`src/rtl/calc_pkg.sv`:
```
// Shared encodings for the calculator arithmetic sequencer.
package calc_pkg;

    typedef enum logic [1:0] {
        OP_ADD = 2'b00,
        OP_SUB = 2'b01,
        OP_MUL = 2'b10,
        OP_RSV = 2'b11
    } op_e;

    typedef enum logic [1:0] {
        S_IDLE = 2'b00,
        S_EXEC = 2'b01,
        S_CONV = 2'b10,
        S_DONE = 2'b11
    } state_e;

    localparam int unsigned MAX_OPERAND = 99;

endpackage

```
`src/rtl/calc_alu_sequencer_bcd_converter.sv`:
```
// Sequential double-dabble: binary magnitude to packed BCD digits.
// The load edge performs the first iteration, so RESW edges complete a conversion.
module bcd_converter #(
    parameter int RESW = 14,
    parameter int NDIG = 4
) (
    input  logic                 clk,
    input  logic                 rst_n,
    input  logic                 load,
    input  logic [RESW-1:0]      bin,
    output logic [4*NDIG-1:0]    bcd,
    output logic                 ready
);
    localparam int SRW = 4*NDIG + RESW;
    localparam int CW  = $clog2(RESW + 1);

    logic [SRW-1:0] r_sr;
    logic [CW-1:0]  r_cnt;

    function automatic logic [SRW-1:0] dd_step(input logic [SRW-1:0] sr);
        logic [SRW-1:0] t;
        t = sr;
        for (int d = 0; d < NDIG; d++) begin
            if (t[RESW + 4*d +: 4] >= 4'd5)
                t[RESW + 4*d +: 4] = t[RESW + 4*d +: 4] + 4'd3;
        end
        return t << 1;
    endfunction

    always_ff @(posedge clk or negedge rst_n) begin
        if (!rst_n) begin
            r_sr  <= '0;
            r_cnt <= '0;
        end else if (load) begin
            r_sr  <= dd_step({{(4*NDIG){1'b0}}, bin});
            r_cnt <= CW'(1);
        end else if (r_cnt != '0 && r_cnt != CW'(RESW)) begin
            r_sr  <= dd_step(r_sr);
            r_cnt <= r_cnt + CW'(1);
        end
    end

    assign bcd   = r_sr[SRW-1 -: 4*NDIG];
    assign ready = (r_cnt == CW'(RESW));

endmodule

```
`src/rtl/calc_alu_sequencer.sv`:
```
// Calculator arithmetic controller: add/sub/shift-add multiply, then BCD conversion.
// Result outputs change only on entry to DONE, so the display never sees partial values.
module calc_alu_sequencer
    import calc_pkg::*;
#(
    parameter int OPW  = 7,
    parameter int RESW = 14,
    parameter int NDIG = 4
) (
    input  logic                 clk,
    input  logic                 rst_n,
    input  logic                 start,
    input  logic [1:0]           op,
    input  logic [OPW-1:0]       a,
    input  logic [OPW-1:0]       b,
    output logic                 busy,
    output logic                 done,
    output logic [RESW-1:0]      result,
    output logic                 neg,
    output logic                 err,
    output logic [4*NDIG-1:0]    bcd
);
    localparam int MCW = $clog2(OPW);

    state_e             r_state, w_next;
    op_e                r_op;
    logic [OPW-1:0]     r_a, r_b;
    logic [RESW-1:0]    r_acc, w_acc_nxt, w_step;
    logic               r_sign, w_sign_nxt;
    logic [MCW-1:0]     r_mcnt;
    logic               r_busy, r_done;
    logic [RESW-1:0]    r_result;
    logic               r_neg, r_err;
    logic [4*NDIG-1:0]  r_bcd;

    logic               w_accept, w_bad, w_conv_load, w_conv_ready;
    logic [4*NDIG-1:0]  w_conv_bcd;

    assign w_accept = start && (r_state == S_IDLE || r_state == S_DONE);
    assign w_bad    = (32'(a) > MAX_OPERAND) || (32'(b) > MAX_OPERAND) || (op == OP_RSV);
    assign w_step   = r_b[r_mcnt] ? (RESW'(r_a) << r_mcnt) : '0;

    always_comb begin
        w_next      = r_state;
        w_acc_nxt   = r_acc;
        w_sign_nxt  = r_sign;
        w_conv_load = 1'b0;
        case (r_state)
            S_IDLE, S_DONE: begin
                if (w_accept) w_next = w_bad ? S_DONE : S_EXEC;
                else          w_next = S_IDLE;
            end
            S_EXEC: begin
                case (r_op)
                    OP_ADD: begin
                        w_acc_nxt   = RESW'(r_a) + RESW'(r_b);
                        w_conv_load = 1'b1;
                    end
                    OP_SUB: begin
                        if (r_a >= r_b) begin
                            w_acc_nxt  = RESW'(r_a - r_b);
                            w_sign_nxt = 1'b0;
                        end else begin
                            w_acc_nxt  = RESW'(r_b - r_a);
                            w_sign_nxt = 1'b1;
                        end
                        w_conv_load = 1'b1;
                    end
                    default: begin
                        w_acc_nxt = r_acc + w_step;
                        if (r_mcnt == MCW'(OPW-1)) w_conv_load = 1'b1;
                    end
                endcase
                if (w_conv_load) w_next = S_CONV;
            end
            S_CONV: if (w_conv_ready) w_next = S_DONE;
            default: w_next = S_IDLE;
        endcase
    end

    always_ff @(posedge clk or negedge rst_n) begin
        if (!rst_n) begin
            r_state  <= S_IDLE;
            r_op     <= OP_ADD;
            r_a      <= '0;
            r_b      <= '0;
            r_acc    <= '0;
            r_sign   <= 1'b0;
            r_mcnt   <= '0;
            r_busy   <= 1'b0;
            r_done   <= 1'b0;
            r_result <= '0;
            r_neg    <= 1'b0;
            r_err    <= 1'b0;
            r_bcd    <= '0;
        end else begin
            r_state <= w_next;
            r_busy  <= (w_next == S_EXEC) || (w_next == S_CONV);
            r_done  <= (w_next == S_DONE);
            if (w_accept) begin
                r_a    <= a;
                r_b    <= b;
                r_op   <= op_e'(op);
                r_acc  <= '0;
                r_sign <= 1'b0;
                r_mcnt <= '0;
            end else if (r_state == S_EXEC) begin
                r_acc  <= w_acc_nxt;
                r_sign <= w_sign_nxt;
                r_mcnt <= r_mcnt + MCW'(1);
            end
            // Only two ways into DONE: conversion finished, or a rejected request.
            if (w_next == S_DONE) begin
                if (r_state == S_CONV) begin
                    r_result <= r_acc;
                    r_bcd    <= w_conv_bcd;
                    r_neg    <= r_sign;
                    r_err    <= 1'b0;
                end else begin
                    r_result <= '0;
                    r_bcd    <= '0;
                    r_neg    <= 1'b0;
                    r_err    <= 1'b1;
                end
            end
        end
    end

    bcd_converter #(
        .RESW (RESW),
        .NDIG (NDIG)
    ) u_bcd (
        .clk   (clk),
        .rst_n (rst_n),
        .load  (w_conv_load),
        .bin   (w_acc_nxt),
        .bcd   (w_conv_bcd),
        .ready (w_conv_ready)
    );

    assign busy   = r_busy;
    assign done   = r_done;
    assign result = r_result;
    assign neg    = r_neg;
    assign err    = r_err;
    assign bcd    = r_bcd;

endmodule

```
`config.mk`:
```
export PLATFORM = asap7
export DESIGN_NAME = calc_alu_sequencer
export DESIGN_NICKNAME = d
export VERILOG_FILES = /design/src/rtl/calc_pkg.sv /design/src/rtl/calc_alu_sequencer_bcd_converter.sv /design/src/rtl/calc_alu_sequencer.sv
export SDC_FILE = /design/constraint.sdc
export NUM_CORES = 1
export LEC_CHECK = 0
export BUFFER_PORTS_ARGS = -buffer_cell BUFx2_ASAP7_75t_R
export CAP_MARGIN = 20
export CORE_ASPECT_RATIO = 2
export CORE_UTILIZATION = 40
export CORNER = TC
export CTS_BUF_LIST = BUFx4_ASAP7_75t_R BUFx8_ASAP7_75t_R
export DETAILED_ROUTE_END_ITERATION = 10
export PLACE_DENSITY = 0.61
export SLEW_MARGIN = 20
export SYNTH_ARGS = -nofsm -noshare
export SYNTH_HDL_FRONTEND = slang
export SYNTH_SLANG_ARGS = --single-unit
```
`constraint.sdc`:
```
# times in ps, capacitances in fF
create_clock -name clk -period 420 [get_ports clk]
set_clock_uncertainty 10 [all_clocks]
set_input_delay 63 -clock clk [delete_from_list [all_inputs] [get_ports clk]]
set_output_delay 63 -clock clk [all_outputs]
set_load 0.5 [all_outputs]
```
==> reports/results.tsv, run 1 <==
metric	value	unit
worstHoldPathType	input port to asynchronous set/reset pin	
crit_buf_inv	2	
synth_cell_type_count	41	
antenna-diode-count	0	
via_count	6970	
h-tree-depth	3	
power.share.combinational	65.9	%
pin_slew_with_the_least_headroom_to_its_limit	181	ps
synth_compound_gate_area_share	28.4	%
timing_worst_setup_path_type	register to register	
clock_latency_of_the_later_clocked_register_in_the_worst_skew_pair	57	ps
setup_slack_after_layout	-46.3	ps
final_period_minus_worst_setup_slack	466	ps
ff_latch_area	39.0	um2
detailedPlacementHpwl	1850	um
num-nets-final	919	
tritoncts	done	
synthesis.yosys.warnings	1	
globalRouteTotalUtil	8.93	%
clock_path_buffers	2	
crit_path_cell_trace	BUFx6f -> AND2x4 -> AO211x2 -> AO21x2 -> OR3x1 -> FAx1 -> INVx1 -> MAJx2 -> MAJx2 -> OA31x2 -> OA21x2 -> OAI21x1 -> XNOR2x2 -> AO32x1	
worstPathRequired	461	ps
p_int	1.23	mW
detail_route.wl_per_cell	2.16	um
multiInputGateArea	54.8	um2
failed_checks	setup timing	
irDropWorstVdd	7.26	mV
grt_first_pass_wirelength	3530	um
main_combinational_cell_family_by_area_after_synthesis	compound AO/OA/AOI/OAI gates	
clock_power_share	10.2	%
fin_crit_sh	111	%
largest_net_degree_at_the_start_of_global_routing	66	
netlist_instances	691	
setup-violations-final	20	
final-max-slew-violation-count	0	
synthFlopType	DFFASRHQNx1	
crit_path_max_fanout	5	
critical-path-max-stage-delay	61	ps
place.port_buffers	52	
cts.reportedPaths.clkPinSlew	19	ps
design.core.area	247	um2
synth_top_area_cell	DFFASRHQNx1	
rows	82	
power.switching	879	uW
fraction_of_the_core_area_covered_by_cells_at_the_end_of_the_flow	49.0	%
first_iteration_detailed_routing_drc_count	118	
synthAdderAreaFrac	3.36	%
wl	2290	um
power_frac_seq	23.9	%
vertical_die_dimension	24.4	um
detail_route.vias_per_cell	6.55	
rsz0062_at_grt	yes	
clock-root-buffer	BUFx8	
result_of_the_run	finished with violations	
layout-drive-gt1-share	39.8	%
drtPass1Iterations	4	
drc	0	
max_cap_viol_count	0	
numCtsBuffers	9	
gp_congestion	0.579	
synth_xor_area_share	7.06	%
synth_area_per_cell	0.146	um2
netSwitchingFraction	41.6	%
filler_cell_count	1304	
synth_top_cells_by_area	DFFASRHQNx1 (39%), OAI22x1 (6.1%), AO21x1 (5.3%)	
synth_area	101	um2
critical-path-top-cell-by-count	MAJx2	
synth_seq_cells	103	
synth-simple-area-share	15.5	%
timing.setup.tns	-569	ps
grt-ovfl-total	0	
start_util	40.7	%
startpoint_type	register	
overall_die_width	13.2	um
die_area	323	um2
finalHoldViolCount	0	
relSlewSlack	43.3	%
route.antenna.remaining_nets	0	
share_of_flip_flops_with_an_asynchronous_set_or_reset_after_synthesis	100	%
crit_arrival	507	ps
cellPowerDensity	17400	mW/mm2
clock-sinks	103	
element_type_at_the_critical_path_end	register	
clock.fmax	2140	MHz
via_count_of_the_first_global_routing_pass	6580	
share_of_synthesized_area_occupied_by_flip_flops_and_latches	38.8	%
worst_path_dominant_cell_family	compound AO/OA/AOI/OAI gates	
power.leakage	89.6	nW
area_growth	20.5	%
highest_delay_cell_along_the_critical_path	DFFASRHQNx1	
ioPinCount	53	
synth_top_cell_area_share	38.8	%
-- worst register-to-register path, delay by kind of cell (launching register included) --
family	cells	stage delay, ps
compound gates	6	161
xor+xnor	1	39
fa+ha+maj	3	90
simple gates	2	57
flops	1	61
buf+inv	2	42
-- synthesized netlist by cell type (16+ instances only) --
cell         count
INVx1           70
OA21x2          21
AOI21x1         16
OR3x1           25
AND2x2          59
NAND2x1         45
DFFASRHQNx1    103
BUFx2           46
XNOR2x2         25
OAI22x1         42
XOR2x2          16
AO21x1          61
MAJx2           18
-- power groups by stage --
stage	Clock, mW	Combinational (mW)	Sequential, mW
finish	0.216	1.39	0.503
global route	0.228	1.45	0.512
CTS	0.220	1.39	0.505
detailed placement	0	1.37	0.514
global placement	0	1.37	0.513
floorplan	0	1.11	0.477
-- cell usage in the layout, fill, tap and decap left out, drive strengths merged, types with 2 or more instances in the layout --
cell type,instances
BUF,155
DFFASRHQN,103
TIEHI,103
INV,73
AO21,61
AND2,59
NAND2,45
OAI22,42
XNOR2,28
OR3,25
OA21,21
MAJ,18
XOR2,16
AOI21,16
AO211,15
OR2,15
NOR2,13
AO32,13
OA211,13
AND3,12
AO221,11
OAI21,8
OA22,6
OA31,6
FA,5
OR4,4
AOI211,4
NOR3,2
-- sequential cells by signal, summed over array words and instances, names as in the netlist, 3 cells and up --
register	flops
result	14
r_a	7
u_bcd.r_sr	29
r_b	7
bcd	16
r_mcnt	3
u_bcd.r_cnt	4
r_acc	14
-- cell families (layout without fill, tap and decap cells) --
family | after synthesis | count (layout)
flip-flops | 103 | 103
XOR/XNOR | 44 | 44
AO/OA/AOI/OAI | 223 | 223
adder cells (fa/ha/maj) | 23 | 23
buffers and inverters | 121 | 228
other | 1 | 103
AND/OR/NAND/NOR | 176 | 176
-- worst paths after layout --
kind                                       start                    endpoint  slack [ps]  cells past startpoint
hold / removal                             rst_n             neg$_DFFE_PN0P_           9                      1
max in group asynchronous                  rst_n        r_acc[7]$_DFFE_PN0P_         272                      2
hold reg to reg            result[5]$_DFFE_PN0P_       result[5]$_DFFE_PN0P_          46                      1
min in group clk                            a[2]          r_a[2]$_DFFE_PN0P_          16                      2
setup / recovery           r_mcnt[1]$_DFFE_PN0P_  u_bcd.r_sr[11]$_DFFE_PN0P_         -46                     14
setup reg to reg           r_mcnt[1]$_DFFE_PN0P_  u_bcd.r_sr[11]$_DFFE_PN0P_         -46                     14
-- metal layers --
metal,wire (um),GRT usage (%),vias to the layer above,part of all wire (%)
M2,691,15.2,3988,30
M4,89,1.55,38,3.9
M3,1460,23.3,257,63
M1,-,-,2687,-
M6,0,0,0,0
M7,0,0,-,0
M5,56,2.41,0,2.4
-- per-stage QoR --
| step | hold slack [ps] | area, um2 | setup WS (ps) | std cells | power (mW) |
|---|---|---|---|---|---|
| 5_1_grt | 9.98 | 121 | -58.6 | 1064 | 2.19 |
| 6_report | 8.74 | 121 | -46.3 | 1064 | 2.11 |
| 3_5_place_dp | 47.3 | 118 | -42.7 | 1044 | 1.89 |
| 3_3_place_gp | 47.3 | 118 | -41.0 | 1044 | 1.88 |
| 4_1_cts | 6.37 | 121 | -43.3 | 1063 | 2.12 |
| 2_1_floorplan | 31.8 | 105 | -58.9 | 793 | 1.59 |
-- cell type report --
class,instances,area share [%]
multi-input cells,466,45.2
flip-flops and latches,103,32.2
repair buffers,140,10.1
well taps,164,3.94
tie cells,103,3.72
inverters,72,2.66
clock buffers,15,2.10
clock inverters,1,0.0842
-- what timing repair did --
action | in CTS | in global routing
setup buffers | 3 | 1
resized for setup | 8 | 0
setup endpoints to repair | 20 | 20
hold buffers | 0 | 0
pin swaps | 13 | 5
Power figures use the tool's default switching activity.
==> inputs of run 2 (changes only) <==
- CORE_UTILIZATION: 40 -> 57
- PLACE_DENSITY: 0.61 -> 0.81
==> run 2 against run 1 <==
Compared with the run above: the flow still finishes with violations (setup timing); clock power is 25% lower; via count is 4.0% higher; critical endpoint unchanged; sequential share of layout area up 0.41 points; die area down 27%; critical path type unchanged; first-iteration DRC count up 54%.
==> reports/results.tsv, run 2 (synthesis gave the netlist of run 1 again) <==
metric	value	unit
result_of_the_run	finished with violations	
failed_checks	setup timing	
grt-ovfl-total	0	
filler_cell_count	869	
path_depth	13	
design.core.area	174	um2
wl	2280	um
timing_worst_setup_path_type	register to register	
pin_slew_with_the_least_headroom_to_its_limit	179	ps
drtPass1Iterations	4	
cts.reportedPaths.clkPinSlew	29	ps
place_area	116	um2
worstHoldPathType	input port to register	
vertical_die_dimension	20.8	um
irDropWorstVdd	5.42	mV
timing.setup.tns	-749	ps
worstPathRequired	473	ps
finalHoldViolCount	0	
crit_arrival	532	ps
crit_buf_inv	1	
hold-worst-slack	4.65	ps
clock_latency_of_the_later_clocked_register_in_the_worst_skew_pair	67	ps
first_iteration_detailed_routing_drc_count	182	
largest_net_degree_at_the_start_of_global_routing	54	
antenna-diode-count	0	
die_area	237	um2
regToRegSetupSlack	-59	ps
placedCellCount	1012	
setup_slack_after_layout	-59.2	ps
start_util	57.8	%
final-max-slew-violation-count	0	
num-nets-final	923	
gp_congestion	0.582	
postLayoutCellArea	120	um2
largest_register_ff_count	29	
clock.fmax	2090	MHz
registers.top_by_ff_count	u_bcd.r_sr	
clock_path_buffers	2	
place.port_buffers	52	
clock-sinks	103	
critical-path-top-cell-by-count	MAJx2	
detail_route.wl_per_cell	2.19	um
relSlewSlack	44.0	%
area_growth	19.0	%
grt_first_pass_wirelength	3570	um
critical_path.reg2reg.startpoint	r_mcnt[1]$_DFFE_PN0P_	
critical-path-max-stage-delay	81	ps
layout-drive-gt1-share	40.0	%
detailedPlacementHpwl	1800	um
tritoncts	done	
crit_path_max_fanout	5	
worst_setup_path_endpoint	u_bcd.r_sr[11]$_DFFE_PN0P_	
route.antenna.remaining_nets	0	
numCtsBuffers	9	
power.leakage	88.6	nW
h-tree-depth	3	
final_period_minus_worst_setup_slack	479	ps
globalRouteTotalUtil	12.1	%
layout.cells.non_filler	1041	
worst_path_dominant_cell_family	compound AO/OA/AOI/OAI gates	
crit_path_cell_trace	AND2x2 -> AO211x2 -> AO21x2 -> OR3x1 -> FAx1 -> INVx1 -> MAJx2 -> MAJx2 -> OA31x2 -> OA21x2 -> OAI21x1 -> XNOR2x2 -> AO32x1	
ioPinCount	53	
clock-root-buffer	BUFx4	
timing.critical_path.from	r_mcnt[1]$_DFFE_PN0P_	
final_cell_mix	DFFASRHQNx1 (103), TIEHIx1 (103), BUFx3 (81)	
setup-violations-final	20	
via_count_of_the_first_global_routing_pass	7078	
overall_die_width	11.4	um
rsz0062_at_grt	yes	
cellPowerDensity	17300	mW/mm2
highest_delay_cell_along_the_critical_path	DFFASRHQNx1	
ff2ff_path_depth	13	
max_cap_viol_count	0	
fraction_of_the_core_area_covered_by_cells_at_the_end_of_the_flow	68.8	%
via_count	7252	
fin_crit_sh	114	%
drc	0	
rows	69	
startpoint_type	register	
element_type_at_the_critical_path_end	register	
detail_route.vias_per_cell	6.97	
worst_r2r_endpoint	u_bcd.r_sr[11]$_DFFE_PN0P_	
==> run 2: cell count changes in the layout (fill, tap and decap cells not counted), moves of 2 or more <==
cell / previous run / this run
BUFx4f: 0 / 2
BUFx6f: 13 / 9
BUFx3: 76 / 81
BUFx4: 1 / 10
BUFx8: 14 / 3
==> run 2: layout make-up <==
class,instances,area (um2),share of cell area [%]
inverter,72,3.22,2.69
multi-input combinational,466,54.8,45.8
clock inverter,2,0.175,0.146
tie,103,4.51,3.76
sequential,103,39.0,32.6
clock buffer,13,1.55,1.29
tap,138,4.02,3.36
timing repair buffer,144,12.4,10.4
==> run 2: per-layer routing <==
metal  up-vias  wire [um]  track usage [%]
M7           -          0                0
M6           0          2                0
M5           2        121             5.26
M4          80        129             2.09
M3         356       1430             30.4
M2        4122        592             19.5
M1        2692          -                -
==> run 2: power breakdown <==
part	total (mW)	leakage (nW)	internal (mW)	switching (mW)
sequential	0.517	16.3	0.377	0.140
combinational	1.39	70.1	0.731	0.654
clock	0.163	2.11	0.0691	0.0938
total	2.07	88.6	1.18	0.888
==> run 2: metrics by stage <==
step / setup slack, ps / power (mW)
final: -59.2 / 2.07
after global routing: -68.8 / 2.13
after CTS: -52.1 / 2.04
after detailed placement: -52.9 / 1.85
after global placement: -46.1 / 1.83
after floorplan: -58.9 / 1.59
==> run 2: worst min path at each step <==
stage	startpoint	endpoint	slack [ps]	cells after the start
2_1_floorplan	rst_n	bcd[0]$_DFFE_PN0P_	32	0
3_3_place_gp	result[13]$_DFFE_PN0P_	result[13]$_DFFE_PN0P_	48	1
3_5_place_dp	bcd[4]$_DFFE_PN0P_	bcd[4]$_DFFE_PN0P_	48	1
4_1_cts	b[6]	r_b[6]$_DFFE_PN0P_	2	2
5_1_grt	b[3]	r_b[3]$_DFFE_PN0P_	0.7	2
6_report	b[3]	r_b[3]$_DFFE_PN0P_	5	2
==> run 2: what timing repair did <==
action / 4_1_cts / 5_1_grt
endpoints found under the setup margin: 20 / 23
hold buffers: 0 / 1
endpoints found under the hold margin: 0 / 1
setup buffers: 13 / 4
gates resized for setup: 12 / 1
pin swaps: 19 / 7
==> inputs of run 3 (changes only) <==
- CAP_MARGIN: 20 -> default
- SKIP_CTS_REPAIR_TIMING: default -> 1
==> run 3 against run 2 <==
Compared with the run above: the flow still finishes with violations (setup timing); wire length shrank 0.35%; worst hold slack worse by 0.43 ps; non-clock buffer count decreased by 3; power is 0.41% lower; die area did not move; utilization down 0.18 points; via count fell by 0.55%; sequential share of layout area increased by 0.088 points; register-to-register slack got worse by 4 ps; cell count fell by 0.29%; critical endpoint is now r_acc[6]$_DFFE_PN0P_; largest cell class unchanged; largest power group unchanged; highest routed layer is now M5.
==> reports/results.tsv, run 3 (synthesis gave the netlist of run 1 again) <==
metric	value	unit
clock-sinks	103	
power.share.combinational	66.9	%
numCtsBuffers	9	
result_of_the_run	finished with violations	
worstPathRequired	460	ps
critical-path-top-cell-by-count	MAJx2	
post-layout-total-power	2.06	mW
cellPowerDensity	17200	mW/mm2
crit_path_cell_trace	AND2x2 -> AO211x2 -> AO21x2 -> OR3x1 -> FAx1 -> INVx1 -> MAJx2 -> MAJx2 -> OA31x2 -> XOR2x2 -> AO221x1 -> AO21x1 -> AO32x1	
critical-path-max-stage-delay	83	ps
detail_route.vias_per_cell	6.95	
power.leakage	87.9	nW
ff_latch_area	39.0	um2
timing.critical_path.from	r_mcnt[1]$_DFFE_PN0P_	
clock.fmax	2070	MHz
worst_setup_path_endpoint	r_acc[6]$_DFFE_PN0P_	
setup-violations-final	20	
largest_register_ff_count	29	
ioPinCount	53	
max_cap_viol_count	0	
failed_checks	setup timing	
critical_path.reg2reg.startpoint	r_mcnt[1]$_DFFE_PN0P_	
crit_arrival	523	ps
setup_slack_after_layout	-63.0	ps
element_type_at_the_critical_path_end	register	
area_growth	18.7	%
tritoncts	done	
multiInputGateArea	54.7	um2
irDropWorstVdd	5.44	mV
grt_first_pass_wirelength	3500	um
rows	69	
layout-drive-gt1-share	39.8	%
netSwitchingFraction	43.1	%
registers.top_by_ff_count	u_bcd.r_sr	
overall_die_width	11.4	um
route.antenna.remaining_nets	0	
filler_cell_count	870	
relSlewSlack	43.5	%
drtPass1Iterations	4	
drc	0	
first_iteration_detailed_routing_drc_count	157	
clock_path_buffers	2	
timing_worst_setup_path_type	register to register	
clock_power_share	7.9	%
power_frac_seq	25.1	%
regToRegSetupSlack	-63	ps
finalHoldViolCount	0	
via_count_of_the_first_global_routing_pass	6954	
vertical_die_dimension	20.8	um
rsz0062_at_grt	yes	
final_cell_mix	DFFASRHQNx1 (103), TIEHIx1 (103), BUFx3 (79)	
p_int	1.17	mW
timing.setup.tns	-761	ps
ff2ff_path_depth	13	
detailedPlacementHpwl	1800	um
gp_congestion	0.582	
postLayoutCellArea	119	um2
worstHoldPathType	input port to register	
final-max-slew-violation-count	0	
detail_route.wl_per_cell	2.19	um
num-nets-final	920	
clock_latency_of_the_later_clocked_register_in_the_worst_skew_pair	69	ps
via_count	7212	
globalRouteTotalUtil	11.9	%
hold-worst-slack	4.22	ps
design.core.area	174	um2
worst_r2r_endpoint	r_acc[6]$_DFFE_PN0P_	
startpoint_type	register	
crit_path_max_fanout	6	
place_area	116	um2
wl	2270	um
clock-root-buffer	BUFx4	
antenna-diode-count	0	
highest_delay_cell_along_the_critical_path	DFFASRHQNx1	
die_area	237	um2
power.switching	887	uW
largest_net_degree_at_the_start_of_global_routing	54	
place.port_buffers	52	
start_util	57.8	%
pin_slew_with_the_least_headroom_to_its_limit	181	ps
cts.reportedPaths.clkPinSlew	29	ps
final_period_minus_worst_setup_slack	483	ps
fin_crit_sh	115	%
grt-ovfl-total	0	
h-tree-depth	3	
run 3: metrics by stage:
step / std cells / utilization, % / setup slack [ps]
after detailed placement: 1012 / 66.8 / -52.9
after CTS: 1027 / 67.8 / -58.3
after global placement: 1012 / 66.8 / -46.1
final: 1038 / 68.6 / -63.0
after floorplan: 793 / - / -58.9
after global routing: 1038 / 68.6 / -73.7
run 3: layer usage:
metal / vias to the layer above / wire [um] / GRT usage (%)
M4: 78 / 128 / 2.03
M7: - / 0 / 0
M3: 347 / 1450 / 30.3
M5: 0 / 96 / 4.37
M6: 0 / 0 / 0
M2: 4100 / 600 / 19.4
M1: 2687 / - / -
run 3: area by class of cell:
type / instances / area share, %
multi-input cells: 466 / 45.8
well taps: 138 / 3.37
clock inverters: 2 / 0.147
flip-flops and latches: 103 / 32.7
repair buffers: 141 / 10.2
tie cells: 103 / 3.77
clock buffers: 13 / 1.29
inverters: 72 / 2.70
run 3: power groups by stage:
stage | clock network [mW] | logic, mW | registers (mW)
2_1_floorplan | 0 | 1.11 | 0.477
3_3_place_gp | 0 | 1.31 | 0.521
3_5_place_dp | 0 | 1.33 | 0.525
4_1_cts | 0.163 | 1.33 | 0.517
5_1_grt | 0.171 | 1.42 | 0.525
6_report | 0.163 | 1.38 | 0.517
run 3: worst max-delay path, delay by kind of cell, from the launching register on:
kind                     cells  cell delay (ps)
AO/OA/AOI/OAI                6              155
XOR/XNOR                     1               35
adder cells (fa/ha/maj)      3               91
buffers and inverters        1               17
flip-flops                   1               83
AND/OR/NAND/NOR              2               72
run 3: how the worst min path moves through the flow:
| stage | cells past startpoint | startpoint | endpoint | slack (ps) |
|---|---|---|---|---|
| after floorplan | 0 | rst_n | bcd[0]$_DFFE_PN0P_ | 32 |
| after detailed placement | 1 | bcd[4]$_DFFE_PN0P_ | bcd[4]$_DFFE_PN0P_ | 48 |
| after CTS | 2 | b[6] | r_b[6]$_DFFE_PN0P_ | 2 |
| after global routing | 2 | b[3] | r_b[3]$_DFFE_PN0P_ | 0.2 |
| final | 2 | b[3] | r_b[3]$_DFFE_PN0P_ | 4 |
| after global placement | 1 | result[13]$_DFFE_PN0P_ | result[13]$_DFFE_PN0P_ | 48 |
